File: config.mk
export PLATFORM = asap7
export DESIGN_NAME = multicycle_control_fsm
export DESIGN_NICKNAME = d
export VERILOG_FILES = /design/src/rtl/multicycle_control_fsm.sv
export SDC_FILE = /design/constraint.sdc
export NUM_CORES = 1
export LEC_CHECK = 0
export BUFFER_PORTS_ARGS = -buffer_cell BUFx3_ASAP7_75t_R
export CELL_PAD_IN_SITES_DETAIL_PLACEMENT = 1
export CELL_PAD_IN_SITES_GLOBAL_PLACEMENT = 1
export CORE_MARGIN = 3
export CORE_UTILIZATION = 40
export CORNER = BC
export DETAILED_ROUTE_END_ITERATION = 7
export HOLD_SLACK_MARGIN = 2.0
export PLACE_DENSITY = 0.87
export SLEW_MARGIN = 30
export SYNTH_ARGS = -nofsm -noshare
export SYNTH_HDL_FRONTEND = slang
export SYNTH_SLANG_ARGS = --single-unit
File: constraint.sdc
# times in ps, capacitances in fF
create_clock -name clk -period 640 [get_ports clk]
set_input_delay 192 -clock clk [delete_from_list [all_inputs] [get_ports clk]]
set_output_delay 192 -clock clk [all_outputs]
set_load 2 [all_outputs]
File: src/rtl/multicycle_control_fsm.sv
// ---------------------------------------------------------------------------
// multicycle_control_fsm
//   Sequencing controller for the multicycle RV32I core. It walks each
//   instruction through FETCH / DECODE / EXECUTE / MEM / WB states, drives
//   the shared datapath selects and enables, owns the memory handshake, and
//   traps on an illegal opcode or a memory timeout.
//
// Parameters
//   MEM_TIMEOUT   max cycles a memory state waits for mem_ready before TRAP
//                 (0 = wait forever)
//
// Ports
//   clk, reset          rising-edge clock, asynchronous active-high reset
//   opcode[6:0]         instr[6:0] from the instruction register
//   branch_taken        ALU compare result for the current branch
//   mem_ready           memory completes the current request this cycle
//   mem_req, mem_write  memory request / store strobe
//   adr_src             0 = PC, 1 = ALU result register as address
//   pc_write, ir_write  PC and instruction/oldPC register enables
//   reg_write           register file write enable
//   result_src[1:0]     00 ALUOut, 01 mem data, 10 ALU result
//   alu_src_a[1:0]      00 PC, 01 oldPC, 10 rs1
//   alu_src_b[1:0]      00 rs2, 01 immediate, 10 constant 4
//   imm_src[2:0]        000 I, 001 S, 010 B, 011 J, 100 U
//   alu_op[2:0]         000 add, 001 branch compare, 010 funct, 011 pass B
//   halted              high while in TRAP
//   state_dbg[3:0]      current state encoding
// ---------------------------------------------------------------------------
module multicycle_control_fsm #(
    parameter int unsigned MEM_TIMEOUT = 16
) (
    input  logic       clk,
    input  logic       reset,
    input  logic [6:0] opcode,
    input  logic       branch_taken,
    input  logic       mem_ready,
    output logic       mem_req,
    output logic       pc_write,
    output logic       adr_src,
    output logic       mem_write,
    output logic       ir_write,
    output logic [1:0] result_src,
    output logic [1:0] alu_src_a,
    output logic [1:0] alu_src_b,
    output logic [2:0] imm_src,
    output logic       reg_write,
    output logic [2:0] alu_op,
    output logic       halted,
    output logic [3:0] state_dbg
);

    localparam logic [3:0] S_FETCH    = 4'd0;
    localparam logic [3:0] S_DECODE   = 4'd1;
    localparam logic [3:0] S_MEMADR   = 4'd2;
    localparam logic [3:0] S_MEMREAD  = 4'd3;
    localparam logic [3:0] S_MEMWB    = 4'd4;
    localparam logic [3:0] S_MEMWRITE = 4'd5;
    localparam logic [3:0] S_EXECR    = 4'd6;
    localparam logic [3:0] S_EXECI    = 4'd7;
    localparam logic [3:0] S_ALUWB    = 4'd8;
    localparam logic [3:0] S_BRANCH   = 4'd9;
    localparam logic [3:0] S_JAL      = 4'd10;
    localparam logic [3:0] S_JALR     = 4'd11;
    localparam logic [3:0] S_LUI      = 4'd12;
    localparam logic [3:0] S_LINK     = 4'd13;
    localparam logic [3:0] S_TRAP     = 4'd15;

    // Counter only ever needs to reach MEM_TIMEOUT-1.
    localparam int unsigned CNT_W = (MEM_TIMEOUT > 1) ? $clog2(MEM_TIMEOUT) : 1;
    localparam logic [CNT_W-1:0] CNT_LAST = CNT_W'(MEM_TIMEOUT - 32'd1);
    localparam logic TIMEOUT_EN = (MEM_TIMEOUT != 0);

    logic [3:0]       state_q, state_d;
    logic [CNT_W-1:0] wait_cnt_q, wait_cnt_d;
    logic             in_mem_state;
    logic             mem_wait;
    logic             timed_out;

    always_ff @(posedge clk or posedge reset) begin
        if (reset) begin
            state_q    <= S_FETCH;
            wait_cnt_q <= '0;
        end else begin
            state_q    <= state_d;
            wait_cnt_q <= wait_cnt_d;
        end
    end

    assign in_mem_state = (state_q == S_FETCH) || (state_q == S_MEMREAD) ||
                          (state_q == S_MEMWRITE);
    assign mem_wait     = in_mem_state && !mem_ready;
    // A ready in the final allowed cycle takes priority over the timeout.
    assign timed_out    = TIMEOUT_EN && mem_wait && (wait_cnt_q == CNT_LAST);

    // Next-state logic
    always_comb begin
        state_d = state_q;
        unique case (state_q)
            S_FETCH:    if (mem_ready) state_d = S_DECODE;
            S_DECODE: begin
                unique case (opcode)
                    7'b0000011,
                    7'b0100011: state_d = S_MEMADR;
                    7'b0110011: state_d = S_EXECR;
                    7'b0010011: state_d = S_EXECI;
                    7'b1100011: state_d = S_BRANCH;
                    7'b1101111: state_d = S_JAL;
                    7'b1100111: state_d = S_JALR;
                    7'b0110111: state_d = S_LUI;
                    default:    state_d = S_TRAP;
                endcase
            end
            S_MEMADR:   state_d = opcode[5] ? S_MEMWRITE : S_MEMREAD;
            S_MEMREAD:  if (mem_ready) state_d = S_MEMWB;
            S_MEMWB:    state_d = S_FETCH;
            S_MEMWRITE: if (mem_ready) state_d = S_FETCH;
            S_EXECR:    state_d = S_ALUWB;
            S_EXECI:    state_d = S_ALUWB;
            S_ALUWB:    state_d = S_FETCH;
            S_BRANCH:   state_d = S_FETCH;
            S_JAL:      state_d = S_ALUWB;
            S_JALR:     state_d = S_LINK;
            S_LUI:      state_d = S_ALUWB;
            S_LINK:     state_d = S_FETCH;
            S_TRAP:     state_d = S_TRAP;
            default:    state_d = S_TRAP;
        endcase
        if (timed_out) state_d = S_TRAP;
    end

    // Wait counter: any state change clears it, which covers entry into
    // each memory state; it only advances while a memory state stalls.
    always_comb begin
        wait_cnt_d = wait_cnt_q;
        if (state_d != state_q) begin
            wait_cnt_d = '0;
        end else if (TIMEOUT_EN && mem_wait) begin
            wait_cnt_d = wait_cnt_q + 1'b1;
        end
    end

    // Output decode (combinational on state)
    always_comb begin
        mem_req    = 1'b0;
        pc_write   = 1'b0;
        adr_src    = 1'b0;
        mem_write  = 1'b0;
        ir_write   = 1'b0;
        result_src = 2'b00;
        alu_src_a  = 2'b00;
        alu_src_b  = 2'b00;
        imm_src    = 3'b000;
        reg_write  = 1'b0;
        alu_op     = 3'b000;
        halted     = 1'b0;
        unique case (state_q)
            S_FETCH: begin
                mem_req    = 1'b1;
                alu_src_b  = 2'b10;
                result_src = 2'b10;
                ir_write   = mem_ready;
                pc_write   = mem_ready;
            end
            S_DECODE: begin
                alu_src_a = 2'b01;
                alu_src_b = 2'b01;
                imm_src   = 3'b010;
            end
            S_MEMADR: begin
                alu_src_a = 2'b10;
                alu_src_b = 2'b01;
                imm_src   = opcode[5] ? 3'b001 : 3'b000;
            end
            S_MEMREAD: begin
                mem_req = 1'b1;
                adr_src = 1'b1;
            end
            S_MEMWB: begin
                result_src = 2'b01;
                reg_write  = 1'b1;
            end
            S_MEMWRITE: begin
                mem_req   = 1'b1;
                adr_src   = 1'b1;
                mem_write = 1'b1;
            end
            S_EXECR: begin
                alu_src_a = 2'b10;
                alu_op    = 3'b010;
            end
            S_EXECI: begin
                alu_src_a = 2'b10;
                alu_src_b = 2'b01;
                alu_op    = 3'b010;
            end
            S_ALUWB: begin
                reg_write = 1'b1;
            end
            S_BRANCH: begin
                alu_src_a = 2'b10;
                alu_op    = 3'b001;
                pc_write  = branch_taken;
            end
            S_JAL: begin
                alu_src_a = 2'b01;
                alu_src_b = 2'b10;
                pc_write  = 1'b1;
            end
            S_JALR: begin
                alu_src_a  = 2'b10;
                alu_src_b  = 2'b01;
                result_src = 2'b10;
                pc_write   = 1'b1;
            end
            S_LUI: begin
                alu_src_b = 2'b01;
                imm_src   = 3'b100;
                alu_op    = 3'b011;
            end
            S_LINK: begin
                alu_src_a  = 2'b01;
                alu_src_b  = 2'b10;
                result_src = 2'b10;
                reg_write  = 1'b1;
            end
            S_TRAP: begin
                halted = 1'b1;
            end
            default: begin
                halted = 1'b0;
            end
        endcase
    end

    assign state_dbg = state_q;

endmodule

File: asap7_excerpts/config.mk
# Some lines of asap7/config.mk
# A value set with ?= is a default, which the design's own settings replace.
export DONT_USE_CELLS          = *x1p*_ASAP7* *xp*_ASAP7*
export DONT_USE_CELLS          += SDF* ICG*
export IO_PLACER_H             ?= M4
export IO_PLACER_V             ?= M5
export MIN_ROUTING_LAYER       ?= M2
export MIN_CLK_ROUTING_LAYER   ?= M4
export MAX_ROUTING_LAYER       ?= M7
File: asap7_excerpts/tech.lef
# Some lines of asap7/lef/asap7_tech_1x_201209.lef
LAYER M2
  TYPE ROUTING ;
  DIRECTION HORIZONTAL ;
  WIDTH 0.018 ;
  PITCH 0.045 0.036 ;
END M2
LAYER M3
  TYPE ROUTING ;
  DIRECTION VERTICAL ;
  PITCH 0.036 ;
  WIDTH 0.018 ;
END M3
LAYER M4
  TYPE ROUTING ;
  DIRECTION HORIZONTAL ;
  PITCH 0.048 ;
  WIDTH 0.024 ;
END M4
LAYER M5
  TYPE ROUTING ;
  DIRECTION VERTICAL ;
  PITCH 0.048 ;
  WIDTH 0.024 ;
END M5
LAYER M6
  TYPE ROUTING ;
  DIRECTION HORIZONTAL ;
  PITCH 0.064 ;
  WIDTH 0.032 ;
END M6
LAYER M7
  TYPE ROUTING ;
  DIRECTION VERTICAL ;
  PITCH 0.064 ;
  WIDTH 0.032 ;
  TYPE ROUTING ;
  DIRECTION VERTICAL ;
END M7
# Some lines of asap7/lef/asap7sc7p5t_28_R_1x_220121a.lef
SITE asap7sc7p5t
  CLASS CORE ;
  SIZE 0.054 BY 0.270 ;
END asap7sc7p5t
File: asap7_excerpts/setRC.tcl
# Some lines of asap7/setRC.tcl
# Resistance in kohm and capacitance in fF, per um of wire. Final timing uses extracted values instead.
set_layer_rc -layer M2 -resistance 4.62311E-02 -capacitance 1.84542E-01
set_layer_rc -layer M3 -resistance 3.63251E-02 -capacitance 1.53955E-01
set_layer_rc -layer M4 -resistance 2.03083E-02 -capacitance 1.89434E-01
set_layer_rc -layer M5 -resistance 1.93005E-02 -capacitance 1.71593E-01
set_layer_rc -layer M6 -resistance 1.18619E-02 -capacitance 1.76146E-01
set_layer_rc -layer M7 -resistance 1.25311E-02 -capacitance 1.47030E-01
set_wire_rc -signal -resistance 3.23151E-02 -capacitance 1.73323E-01
set_wire_rc -clock -resistance 5.13971E-02 -capacitance 1.44549E-01
File: asap7_excerpts/cells.lib
/* Excerpt of the cell library that the flow read, with its values unchanged. It holds, for a
   selection of cell families, the type with the most total area after synthesis of run 1. Some
   cells of the worst setup path after layout of run 1 are included. Some of that path's arcs have
   their delay table, with only the index points near the path's slews and loads. Where several
   tables fit an arc's edges, the slowest sets its delay; tables that set no delay on this path are
   left out. Units and nominal conditions, the same in each file, are given once. Other cells,
   attributes and tables are omitted. */
/* asap7/lib/NLDM/asap7sc7p5t_AO_RVT_FF_nldm_211120.lib.gz */
library (asap7sc7p5t_AO_RVT_FF_nldm_211120) {
  delay_model : table_lookup;
  capacitive_load_unit (1,ff);
  leakage_power_unit : "1pW";
  time_unit : "1ps";
  voltage_unit : "1V";
  nom_temperature : 0;
  nom_voltage : 0.77;
  operating_conditions (PVT_0P77V_0C) {
    process : 1;
    temperature : 0;
    voltage : 0.77;
  }
  lu_table_template (delay_template_7x7_x1) {
    variable_1 : input_net_transition;
    variable_2 : total_output_net_capacitance;
  }
  cell (AO21x1_ASAP7_75t_R) {
    area : 0.08748;
    leakage_power () {
      value : 82.0151;
    }
    pin (Y) {
      direction : output;
      function : "(A1 * A2) + (B)";
      timing () {
        related_pin : "B";
        timing_sense : positive_unate;
        timing_type : combinational;
        when : "(!A1 * A2)";
        cell_rise (delay_template_7x7_x1) {
          index_1 ("10, 20");
          index_2 ("0.72, 1.44, 2.88");
          values ( \
            "11.8318, 13.9384, 17.8686", \
            "13.9533, 16.1035, 20.0729" \
          );
        }
      }
    }
    pin (A1) {
      direction : input;
      capacitance : 0.620008;
      rise_capacitance : 0.620008;
      fall_capacitance : 0.611597;
    }
    pin (A2) {
      direction : input;
      capacitance : 0.634173;
      rise_capacitance : 0.634173;
      fall_capacitance : 0.634001;
    }
    pin (B) {
      direction : input;
      capacitance : 0.634463;
      rise_capacitance : 0.626818;
      fall_capacitance : 0.634463;
    }
  }
}
/* asap7/lib/NLDM/asap7sc7p5t_INVBUF_RVT_FF_nldm_220122.lib.gz */
library (asap7sc7p5t_INVBUF_RVT_FF_nldm_211120) {
  lu_table_template (delay_template_7x7_x1) {
    variable_1 : input_net_transition;
    variable_2 : total_output_net_capacitance;
  }
  cell (BUFx3_ASAP7_75t_R) {
    area : 0.08748;
    pin (Y) {
      direction : output;
      function : "A";
      timing () {
        related_pin : "A";
        timing_sense : positive_unate;
        timing_type : combinational;
        cell_rise (delay_template_7x7_x1) {
          index_1 ("5, 10, 20");
          index_2 ("1.44, 2.88, 5.76, 11.52");
          values ( \
            "11.5991, 13.2707, 16.1685, 21.4832", \
            "13.1278, 14.7776, 17.6644, 22.9715", \
            "15.8255, 17.495, 20.3944, 25.6585" \
          );
        }
      }
    }
    pin (A) {
      direction : input;
      capacitance : 0.693513;
      rise_capacitance : 0.693366;
      fall_capacitance : 0.693513;
    }
  }
}
/* asap7/lib/NLDM/asap7sc7p5t_SIMPLE_RVT_FF_nldm_211120.lib.gz */
library (asap7sc7p5t_SIMPLE_RVT_FF_nldm_250407) {
  lu_table_template (delay_template_7x7) {
    variable_1 : input_net_transition;
    variable_2 : total_output_net_capacitance;
  }
  cell (AND2x2_ASAP7_75t_R) {
    area : 0.08748;
    pin (Y) {
      direction : output;
      function : "(A * B)";
      timing () {
        related_pin : "B";
        timing_sense : positive_unate;
        timing_type : combinational;
        cell_rise (delay_template_7x7) {
          index_1 ("5, 10, 20");
          index_2 ("1.44, 2.88");
          values ( \
            "14.5526, 17.064", \
            "16.0074, 18.5079", \
            "18.674, 21.1732" \
          );
        }
      }
    }
    pin (A) {
      direction : input;
      capacitance : 0.565527;
      rise_capacitance : 0.565527;
      fall_capacitance : 0.554236;
    }
    pin (B) {
      direction : input;
      capacitance : 0.577011;
      rise_capacitance : 0.576139;
      fall_capacitance : 0.577011;
    }
  }
  cell (AND3x1_ASAP7_75t_R) {
    area : 0.08748;
    cell_leakage_power : 64.4823;
    leakage_power () {
      value : 64.4823;
    }
    pin (Y) {
      direction : output;
      function : "(A * B * C)";
    }
    pin (A) {
      direction : input;
      capacitance : 0.653322;
      rise_capacitance : 0.652422;
      fall_capacitance : 0.653322;
    }
    pin (B) {
      direction : input;
      capacitance : 0.612447;
      rise_capacitance : 0.612447;
      fall_capacitance : 0.601276;
    }
    pin (C) {
      direction : input;
      capacitance : 0.645417;
      rise_capacitance : 0.645417;
      fall_capacitance : 0.633478;
    }
  }
  cell (AND4x1_ASAP7_75t_R) {
    area : 0.10206;
    pin (Y) {
      direction : output;
      function : "(A * B * C * D)";
      timing () {
        related_pin : "D";
        timing_sense : positive_unate;
        timing_type : combinational;
        cell_rise (delay_template_7x7) {
          index_1 ("5, 10, 20");
          index_2 ("0.72, 1.44");
          values ( \
            "21.5407, 24.4278", \
            "22.1376, 25.022", \
            "23.1777, 26.0617" \
          );
        }
      }
    }
    pin (A) {
      direction : input;
      capacitance : 0.65759;
      rise_capacitance : 0.656388;
      fall_capacitance : 0.65759;
    }
    pin (B) {
      direction : input;
      capacitance : 0.613859;
      rise_capacitance : 0.613859;
      fall_capacitance : 0.603316;
    }
    pin (C) {
      direction : input;
      capacitance : 0.612111;
      rise_capacitance : 0.612111;
      fall_capacitance : 0.600632;
    }
    pin (D) {
      direction : input;
      capacitance : 0.630056;
      rise_capacitance : 0.630056;
      fall_capacitance : 0.617848;
    }
  }
  cell (NAND2x1_ASAP7_75t_R) {
    area : 0.08748;
    cell_leakage_power : 73.0228;
    leakage_power () {
      value : 73.0228;
    }
    pin (Y) {
      direction : output;
      function : "(!A) + (!B)";
    }
    pin (A) {
      direction : input;
      capacitance : 1.07898;
      rise_capacitance : 1.07898;
      fall_capacitance : 1.04531;
    }
    pin (B) {
      direction : input;
      capacitance : 1.08055;
      rise_capacitance : 1.07894;
      fall_capacitance : 1.08055;
    }
  }
  cell (OR3x1_ASAP7_75t_R) {
    area : 0.08748;
    cell_leakage_power : 72.8067;
    leakage_power () {
      value : 72.8067;
    }
    pin (Y) {
      direction : output;
      function : "(A) + (B) + (C)";
    }
    pin (A) {
      direction : input;
      capacitance : 0.653695;
      rise_capacitance : 0.653695;
      fall_capacitance : 0.652467;
    }
    pin (B) {
      direction : input;
      capacitance : 0.613187;
      rise_capacitance : 0.60146;
      fall_capacitance : 0.613187;
    }
    pin (C) {
      direction : input;
      capacitance : 0.646268;
      rise_capacitance : 0.633163;
      fall_capacitance : 0.646268;
    }
  }
}
/* asap7/lib/NLDM/asap7sc7p5t_SEQ_RVT_FF_nldm_220123.lib */
library (asap7sc7p5t_SEQ_RVT_FF_nldm_220123) {
  cell (DFFASRHQNx1_ASAP7_75t_R) {
    area : 0.37908;
    leakage_power () {
      value : 190.671;
    }
    pin (QN) {
      direction : output;
      function : "IQN";
    }
    pin (CLK) {
      direction : input;
      capacitance : 0.503152;
      rise_capacitance : 0.503152;
      fall_capacitance : 0.502958;
    }
    pin (D) {
      direction : input;
      capacitance : 0.623429;
      rise_capacitance : 0.623429;
      fall_capacitance : 0.620511;
    }
    pin (RESETN) {
      direction : input;
      capacitance : 0.802909;
      rise_capacitance : 0.802909;
      fall_capacitance : 0.800303;
    }
    pin (SETN) {
      direction : input;
      capacitance : 1.16446;
      rise_capacitance : 1.16211;
      fall_capacitance : 1.16446;
    }
    ff (IQN,IQNN) {
      clear : "!SETN";
      clocked_on : "CLK";
      next_state : "!D";
      preset : "!RESETN";
    }
  }
}
Use of the excerpt's cells after synthesis of run 1
Instances and area: DFFASRHQNx1 (count 8, area of all instances 3.033 um^2); AND3x1 (count 12, area of all instances 1.050 um^2); AND2x2 (count 10, area of all instances 0.875 um^2); AND4x1 (count 8, area of all instances 0.816 um^2); AO21x1 (count 9, area of all instances 0.787 um^2); NAND2x1 (count 9, area of all instances 0.787 um^2); OR3x1 (count 9, area of all instances 0.787 um^2); BUFx3 (count 2, area of all instances 0.175 um^2); types not in the excerpt (21) (count 71, area of all instances 7.100 um^2); all cells (count 138, area of all instances 15.411 um^2).

Slew, load and delay along the final worst setup path of run 1
Loads are pin plus wire capacitance. Wire resistance can move a delay away from a plain table lookup.

Kind: input -> output. Arrival at the input port: 192.0 ps.

Arcs: BUFx3 (timing arc A->Y, edges rise->rise, wire delay to the input 0.1 ps, input transition 0.3 ps, load capacitance 7.51 fF, cell delay 15.8 ps, arrival at the output 207.9 ps); AND4x1 (timing arc D->Y, edges rise->rise, wire delay to the input 0.6 ps, input transition 19.2 ps, load capacitance 0.70 fF, cell delay 23.0 ps, arrival at the output 231.5 ps); AO21x1 (timing arc B->Y, edges rise->rise, wire delay to the input 0.1 ps, input transition 11.7 ps, load capacitance 0.61 fF, cell delay 11.9 ps, arrival at the output 243.4 ps); AND2x2 (timing arc B->Y, edges rise->rise, wire delay to the input 0.0 ps, input transition 8.4 ps, load capacitance 0.83 fF, cell delay 14.5 ps, arrival at the output 257.9 ps); BUFx3 (timing arc A->Y, edges rise->rise, wire delay to the input 0.1 ps, input transition 8.4 ps, load capacitance 2.30 fF, cell delay 13.5 ps, arrival at the output 271.5 ps).

Arrival time: 271.9 ps. Required time: 448.0 ps. Path slack: 176.1 ps.

==> results of run 1 <==
-- sequential cells by signal, summed over array words and instances (netlist names) --
name and count:
wait_cnt_q 4, state_dbg 4
-- Yosys cell counts (2+ instances only) --
cell type and n:
AOI211x1 3, XNOR2x1 2, OAI21x1 4, OR2x2 5
NAND2x1 9, OR4x1 5, NOR2x1 7, XOR2x2 4
AND5x1 2, DFFASRHQNx1 8, AND3x1 12, INVx1 8
AO21x1 9, OA21x2 6, OR3x1 9, BUFx3 2
OA211x2 6, BUFx2 8, AND2x2 10, AND4x1 8
INVx2 2, BUFx6f 2
-- metrics by stage --
step	cells	power, µW
finish	212	240
global route	212	252
CTS	212	243
detailed placement	209	231
global placement	209	227
floorplan	145	188
-- path summary, 6_finish.rpt --
| check | from | slack [ps] | cells after the start | end |
|---|---|---|---|---|
| min reg2reg | wait_cnt_q[1] | 58 | 2 | wait_cnt_q[1] |
| min in group asynchronous | reset | 173 | 2 | wait_cnt_q[0] |
| max | mem_ready | 176 | 5 | pc_write |
| min | wait_cnt_q[1] | 58 | 2 | wait_cnt_q[1] |
| max in group asynchronous | reset | 458 | 2 | state_dbg[2] |
| max reg2reg | state_dbg[0] | 338 | 7 | wait_cnt_q[1] |
-- worst reg2reg max path: stages, from the launching register on --
cell and delay [ps]:
DFFASRHQNx1 82, INVx2 42, AND4x1 44, INVx2 14, OR3x1 21, OA211x2 29
XNOR2x2 25, AND5x1 30
-- where the power goes --
part / internal, µW / switching [µW] / total, µW / leakage, µW
Combinational: 96.9 / 85.9 / 183 / 0.0106
Clock: 6.26 / 6.14 / 12.4 / 0.000130
Sequential: 22.1 / 23.0 / 45.1 / 0.000848
-- cell families (layout without fill, tap and decap cells) --
family / after synthesis / in the layout
xor+xnor: 7 / 7
compound gates: 29 / 29
flops: 8 / 8
buf+inv: 24 / 47
simple gates: 68 / 68
other cells: 2 / 9
-- layer usage --
metal / global-route usage (%) / vias to the layer above
M1: - / 530
M2: 6.22 / 767
M3: 7.07 / 81
M4: 1.89 / 26
M5: 2.00 / 0
M6: 0 / 0
M7: 0 / -
-- cell type report --
type	count	area (µm²)	area share (%)
well taps	44	1.28	6.76
inverters	12	0.627	3.31
multi-input cells	104	10.6	56.0
repair buffers	32	2.80	14.8
tie cells	9	0.394	2.08
flip-flops and latches	8	3.03	16.0
clock buffers	3	0.219	1.15
==> metrics.cfg, run 1 <==
[synth]
yosysWarnings=1
async_flop_share_pct=100
yosys_register_bits=8
synth_area_leader_cell=DFFASRHQNx1
synth_top_area_share_pct=19.7
synth_comb_area_leader=simple AND/OR/NAND/NOR gates
synthAdderAreaFrac_pct=0
syn_avg_cell_area_um2=0.112
synth_ff_type=DFFASRHQNx1
synth_area_leaders=DFFASRHQNx1 (20%), AND3x1 (6.8%), AND2x2 (5.7%)
synth_area_um2=15.4
synth_compound_area_share_pct=21.0
synth-xor-area-share_pct=7.47
synthSimpleGateAreaFrac_pct=40.4
ys_seq_area_share_pct=19.7
ys_types=29
synthCells=138

[finish]
layout_commonest_cell=BUFx3
diodes=0
drive_above_1_share_pct=42.9
nFillCells=290
fin_util_pct=51.9
final_area_um2=19.0
area_growth_pct=23.1
nets=181
final_cell_mix=BUFx3 (32), AND3x1 (12), AND2x2 (10)

[cts]
cts_resized=0
cts_tree=done
hold_buffers=0
cts_max_path_buffers=2
cts_sinks=8
root_buffer=BUFx2
cts_inserted_buffers=3
cts-htree-levels=1
post-cts-setup-buffer-count=0
insertion_delay_ps=28
clk_pin_slew_ps=11

[sta]
slew_headroom_pct=67.3
rsz0062_at_grt=false
setup_tns_ps=0
finalSetupViolCount=0
fin_crit_ps=464
hold_viol_final=0
fin_worst_skew_ps=1.22
maxSlewViolCount=0
fmax_mhz=2160
finalWorstSetupSlack_ps=176
final.period_utilization_pct=72.5
worst_pin_slew_ps=105
hold_ws_ps=58.3

[floorplan]
start_util_pct=42.1
rows=22
io_pins=34
die_area_um2=149
fp.dieH_um=12.2
fp.dieW_um=12.2
coreArea_um2=36.6

[routing]
wl_m2_um=141
postRouteAntennaNets=0
finalWirelength_um=445
num_vias=1404
dr_wl_m3_um=218
drtPass1Iterations=3
post_drt_wl_per_cell_um=2.10
dr_wl_m4_um=51
drc_errors=0
via_per_inst=6.62
initialDrtViolationCount=36
top_layer=M5

[power]
power_density_mw_per_mm2=12700
peakVddDrop_v=0.00286
p_leak_uw=0.0116

[setup_path]
critPathKind=in2out
crit_path_top_delay_cell=AND4x1
critPathBufInv=2
slowest_delay_ps=23
cp_data_required_time_ps=448
critPathTopFamily=simple AND/OR/NAND/NOR gates
path_cells=BUFx3, AND4x1, AO21x1, AND2x2, BUFx3
path_common_cell=BUFx3
setup.worst_path.start_class=primary input
end_kind=output port
cp_max_fo=8
arrival_ps=272

[worst_hold_path]
min-delay-path-class=reg2reg

[flow_run]
cap_viol_max_count=0

[grt]
grt_pass1_wl_um=685
grt_remaining_overflow=0
grt_pass1_vias=1344
track_usage_pct=3.51
grt_max_degree=20

[place]
io_buffers=32
place_area_um2=18.7
gp_congestion=0.469
dp_worst_setup_slack_ps=175
dp_hpwl_um=368

[status]
status=complete, no violations

(Power assumes the default switching activity.)
==> run 2: changes to the inputs <==
--- a/config.mk
+++ b/config.mk
@@ -9,11 +9,11 @@
 export CELL_PAD_IN_SITES_DETAIL_PLACEMENT = 1
 export CELL_PAD_IN_SITES_GLOBAL_PLACEMENT = 1
 export CORE_MARGIN = 3
-export CORE_UTILIZATION = 40
+export CORE_UTILIZATION = 36
 export CORNER = BC
 export DETAILED_ROUTE_END_ITERATION = 7
 export HOLD_SLACK_MARGIN = 2.0
-export PLACE_DENSITY = 0.87
+export PLACE_DENSITY = 0.83
 export SLEW_MARGIN = 30
 export SYNTH_ARGS = -nofsm -noshare
 export SYNTH_HDL_FRONTEND = slang
==> constraint.sdc (replaced) <==
# times in ps, capacitances in fF
create_clock -name clk -period 370 [get_ports clk]
set_input_delay 111 -clock clk [delete_from_list [all_inputs] [get_ports clk]]
set_output_delay 111 -clock clk [all_outputs]
set_load 2 [all_outputs]
==> run 2 against run 1 <==
  * Via count down 4.8%
  * Critical path depth is 1 higher
  * Global-route usage fell by 0.29 points
  * Sequential cell count unchanged
  * Wire length shrank 1.3%
  * Clock skew increased by 0.11 ps
  * Die area is 5.6% higher
  * Utilization fell by 3.9 points
  * Design area up 1.7%
  * Combinational power rose by 89%
  * Total power is 75% higher
  * Clock power increased by 69%
  * Largest cell class unchanged
==> metrics.cfg, run 2 (same netlist as run 1, synthesis figures left out) <==
[cts]
cts_max_path_buffers=2  ; unchanged
cts-htree-levels=1  ; unchanged
insertion_delay_ps=27  ; about the same
cts_resized=0  ; unchanged
clk_pin_slew_ps=11  ; about the same
cts_tree=done
root_buffer=BUFx2
post-cts-setup-buffer-count=0  ; unchanged
cts_inserted_buffers=3  ; unchanged
hold_buffers=0  ; unchanged
cts_sinks=8  ; unchanged

[routing]
postRouteAntennaNets=0  ; unchanged
drc_errors=0  ; unchanged
post_drt_wl_per_cell_um=2.02  ; -3.6%
initialDrtViolationCount=80  ; +120%
num_vias=1336  ; -4.8%
finalWirelength_um=439  ; -1.3%
via_per_inst=6.16  ; -7.0%
drtPass1Iterations=3  ; unchanged

[worst_hold_path]
min_path_cells=2  ; unchanged
min-delay-path-class=reg2reg

[floorplan]
io_pins=34  ; unchanged
start_util_pct=38.3  ; -3.8 points
fp.dieH_um=12.5  ; +2.7%
coreArea_um2=40.2  ; +10%
fp.dieW_um=12.5  ; +2.7%
rows=23  ; +4.5%
die_area_um2=157  ; +5.6%

[sta]
rsz0062_at_grt=false
fin_crit_ps=327
slew_headroom_pct=68.7  ; +1.4 points
fin_worst_skew_ps=1.34  ; +0.112 ps
maxSlewViolCount=0  ; unchanged
worst_pin_slew_ps=100  ; -4.41 ps
finalSetupViolCount=0  ; unchanged
fmax_mhz=3050
hold_viol_final=0  ; unchanged
final.period_utilization_pct=88.5
setup_tns_ps=0  ; unchanged

[finish]
layout_commonest_cell=BUFx3
stdcell_count=217  ; +2.4%
drive_above_1_share_pct=43.9  ; +1.0 points
area_growth_pct=25.2
fin_util_pct=47.9  ; -3.9 points
nets=184  ; +1.7%
diodes=0  ; unchanged
final_cell_mix=BUFx3 (35), AND3x1 (12), AND2x2 (10)

[grt]
track_usage_pct=3.22  ; -0.29 points
grt_pass1_wl_um=673  ; -1.8%
grt_remaining_overflow=0  ; unchanged
grt_pass1_vias=1330  ; -1.0%
grt_max_degree=19  ; -5.0%

[setup_path]
path_cells=INVx4, AND2x2, OR2x2, OA211x2, NOR2x1, BUFx3
slowest_delay_ps=82  ; +59 ps
critPathBufInv=2  ; unchanged
crit_path_top_delay_cell=DFFASRHQNx1
arrival_ps=216  ; -55 ps
cp.depth=6  ; +1
cp_max_fo=15  ; +7
reg2reg_depth=7  ; unchanged
end_kind=output port
critPathTopFamily=flip-flops
cp_data_required_time_ps=259  ; -189 ps
setup.worst_path.start_class=flip-flop
rrSetupSlack_ps=103  ; -235 ps
critPathKind=reg2out

[power]
power_density_mw_per_mm2=21800  ; +72%
p_leak_uw=0.0118  ; +2.2%
power_uw=421  ; +75%
peakVddDrop_v=0.00497  ; +74%

[status]
status=complete, no violations

[place]
dp_cells=214  ; +2.4%
io_buffers=32  ; unchanged
dp_hpwl_um=375  ; +1.8%
gp_congestion=0.489  ; +4.2%

[flow_run]
cap_viol_max_count=0  ; unchanged

[run 2: changes by cell type in the layout (fill, tap and decap cells not counted)]
cell	previous run	this run
BUFx3	32	35
[run 2: cell type report]
cell class | instances | area [µm²]
Multi-Input combinational cell | 104 | 10.6
Tie cell | 9 | 0.394
Clock buffer | 3 | 0.219
Timing Repair Buffer | 35 | 3.06
Inverter | 12 | 0.627
Fill cell | 304 | 21.0
Sequential cell | 8 | 3.03
Tap cell | 46 | 1.34
[run 2: stage by stage]
stage	instance area [µm²]	hold WS (ps)	worst slack [ps]
floorplan	15.7	54.9	79.0
global placement	19.1	56.9	69.4
detailed placement	19.1	58.1	68.7
CTS	19.3	58.2	43.7
global route	19.3	60.7	34.7
finish	19.3	58.2	42.5
[run 2: routing by layer]
layer / up-vias / GRT usage (%) / routed length (µm)
M1: 536 / - / -
M2: 704 / 5.65 / 138
M3: 69 / 6.68 / 219
M4: 27 / 1.72 / 47
M5: 0 / 1.63 / 33
M6: 0 / 0 / 0
M7: - / 0 / 0
[run 2: power by group]
group	total, µW	leakage (µW)	internal (µW)	switching, µW
clock network	20.9	0.000130	10.8	10.1
logic	346	0.0109	172	175
registers	53.5	0.000848	38.1	15.5
[run 2: worst register-to-register path, stage by stage (launching register included)]
cell	delay [ps]
DFFASRHQNx1	80
XNOR2x1	30
AND2x2	18
OA211x2	26
OR2x2	21
OR4x2	31
XNOR2x1	16
AND5x1	31
[run 2: final timing paths]
path / start / end
setup / recovery: state_dbg[1] / alu_src_b[0]
hold / removal: wait_cnt_q[1] / wait_cnt_q[1]
setup reg to reg: state_dbg[1] / wait_cnt_q[1]
hold reg to reg: wait_cnt_q[1] / wait_cnt_q[1]
max in group asynchronous: reset / state_dbg[3]
min in group asynchronous: reset / wait_cnt_q[1]
==> run 3: changes to the inputs <==
--- a/config.mk
+++ b/config.mk
@@ -13,8 +13,10 @@
 export CORNER = BC
 export DETAILED_ROUTE_END_ITERATION = 7
 export HOLD_SLACK_MARGIN = 2.0
-export PLACE_DENSITY = 0.83
+export PLACE_DENSITY = 0.89
+export SKIP_CTS_REPAIR_TIMING = 1
 export SLEW_MARGIN = 30
 export SYNTH_ARGS = -nofsm -noshare
 export SYNTH_HDL_FRONTEND = slang
 export SYNTH_SLANG_ARGS = --single-unit
+export TNS_END_PERCENT = 50
==> run 3 against run 2 <==
  * Clock skew up 0.32 ps
  * Critical path depth unchanged
  * Non-clock buffer count did not move
  * Sequential cell count unchanged
  * Clock-buffer cell count unchanged
  * First-iteration DRC count fell by 64%
  * Clock power up 3%
  * Design area did not move
  * Total power down 0.14%
  * Utilization unchanged
  * Via count is 4.3% higher
==> metrics.cfg, run 3 (same netlist as run 1, synthesis figures left out) <==
[status]
status=complete, no violations

[floorplan]
fp.dieW_um=12.5  ; unchanged
start_util_pct=38.3  ; unchanged
die_area_um2=157  ; unchanged
rows=23  ; unchanged
coreArea_um2=40.2  ; unchanged
fp.dieH_um=12.5  ; unchanged
io_pins=34  ; unchanged

[sta]
hold_viol_final=0  ; unchanged
final.period_utilization_pct=89.1  ; +0.58 points
fin_crit_ps=330  ; +2.13 ps
finalSetupViolCount=0  ; unchanged
setup_tns_ps=0  ; unchanged
maxSlewViolCount=0  ; unchanged
fin_worst_skew_ps=1.66  ; +0.321 ps
fmax_mhz=3030  ; -0.65%
rsz0062_at_grt=false
worst_pin_slew_ps=103  ; +2.67 ps
slew_headroom_pct=67.8  ; -0.83 points

[routing]
drc_errors=0  ; unchanged
postRouteAntennaNets=0  ; unchanged
via_per_inst=6.42  ; +4.3%
drtPass1Iterations=2  ; -1
dr_wl_m3_um=235  ; +7.3%
finalWirelength_um=450  ; +2.5%
post_drt_wl_per_cell_um=2.07  ; +2.5%
num_vias=1393  ; +4.3%
wl_m2_um=138  ; unchanged
initialDrtViolationCount=29  ; -64%
dr_wl_m4_um=49  ; +4.3%

[cts]
root_buffer=BUFx2
cts_sinks=8  ; unchanged
cts_inserted_buffers=3  ; unchanged
cts-htree-levels=1  ; unchanged
clk_pin_slew_ps=11  ; about the same
cts_max_path_buffers=2  ; unchanged
cts_tree=done
insertion_delay_ps=28  ; about the same

[grt]
grt_max_degree=16  ; -3
grt_pass1_wl_um=703  ; +4.5%
track_usage_pct=3.38  ; +0.16 points
grt_remaining_overflow=0  ; unchanged
grt_pass1_vias=1390  ; +4.5%

[worst_hold_path]
hp-start=wait_cnt_q[1]
min_to=wait_cnt_q[1]
min-delay-path-class=reg2reg
min_path_cells=2  ; unchanged

[finish]
layout_commonest_cell=BUFx3
regArea_um2=3.03  ; unchanged
fin_util_pct=47.9  ; unchanged
nets=184  ; unchanged
multi_input_area_um2=10.6  ; unchanged
area_growth_pct=25.2  ; unchanged
diodes=0  ; unchanged
final_cell_mix=BUFx3 (35), AND3x1 (12), AND2x2 (10)
nFillCells=319  ; +4.9%
drive_above_1_share_pct=43.9  ; unchanged

[setup_path]
rrSetupSlack_ps=100  ; -3 ps
crit_start=state_dbg[1]
cp_data_required_time_ps=259  ; about the same
end_kind=output port
crit_path_top_delay_cell=DFFASRHQNx1
rr_endpoint=wait_cnt_q[1]
path_cells=INVx4, AND2x2, OR2x2, OA211x2, NOR2x1, BUFx3
critPathTopFamily=flip-flops
critPathBufInv=2  ; unchanged
r2r_start=state_dbg[1]
arrival_ps=219  ; +2 ps
cp_max_fo=15  ; unchanged
setup.worst_path.start_class=flip-flop
critPathKind=reg2out
slowest_delay_ps=81  ; about the same
reg2reg_depth=7  ; unchanged

[flow_run]
cap_viol_max_count=0  ; unchanged

[place]
dp_hpwl_um=386  ; +2.9%
io_buffers=32  ; unchanged
gp_congestion=0.502  ; +2.8%

[power]
power_density_mw_per_mm2=21800  ; -0.14%
p_leak_uw=0.0118  ; unchanged
peakVddDrop_v=0.00530  ; +6.8%

run 3: cell counts in the layout (fill, tap and decap cells not counted):
No cell type changed its count.
run 3: routing by layer:
metal / GRT usage (%) / vias to the layer above / share of wire (%)
M7: 0 / - / 0
M5: 1.70 / 0 / 6.0
M3: 7.47 / 81 / 52
M4: 1.45 / 24 / 11
M6: 0 / 0 / 0
M2: 5.71 / 751 / 31
M1: - / 537 / -
run 3: tightest hold or removal path, cell delays in order, from the launching register on:
cell and delay (ps):
DFFASRHQNx1 45, OAI21x1 7, AND5x1 18
run 3: how the worst max path moves through the flow:
| stage | end | slack, ps | cells after the start |
|---|---|---|---|
| floorplan | pc_write | 79 | 4 |
| global placement | pc_write | 70 | 5 |
| detailed placement | pc_write | 69 | 5 |
| CTS | alu_src_b[0] | 41 | 6 |
| global route | alu_src_b[0] | 30 | 6 |
| finish | alu_src_b[0] | 40 | 6 |
run 3: layout make-up:
cell class                      count  area share [%]
Clock buffer                        3            1.13
Inverter                           12            3.25
Multi-Input combinational cell    104            55.0
Sequential cell                     8            15.7
Tap cell                           46            6.95
Tie cell                            9            2.04
Timing Repair Buffer               35            15.9
run 3: stage by stage:
step	instances	hold slack [ps]	power (µW)	instance area (µm²)	worst slack [ps]
6_report	217	58.9	420	19.3	40.4
5_1_grt	217	60.9	441	19.3	30.5
4_1_cts	217	58.8	426	19.3	41.2
3_5_place_dp	214	58.6	403	19.1	68.6
3_3_place_gp	214	56.6	399	19.1	69.7
2_1_floorplan	145	54.9	325	15.7	79.0
run 3: report_power, final:
part           switching, µW  internal, µW
logic                    169           172
registers               19.8          38.1
clock network           10.6          10.8
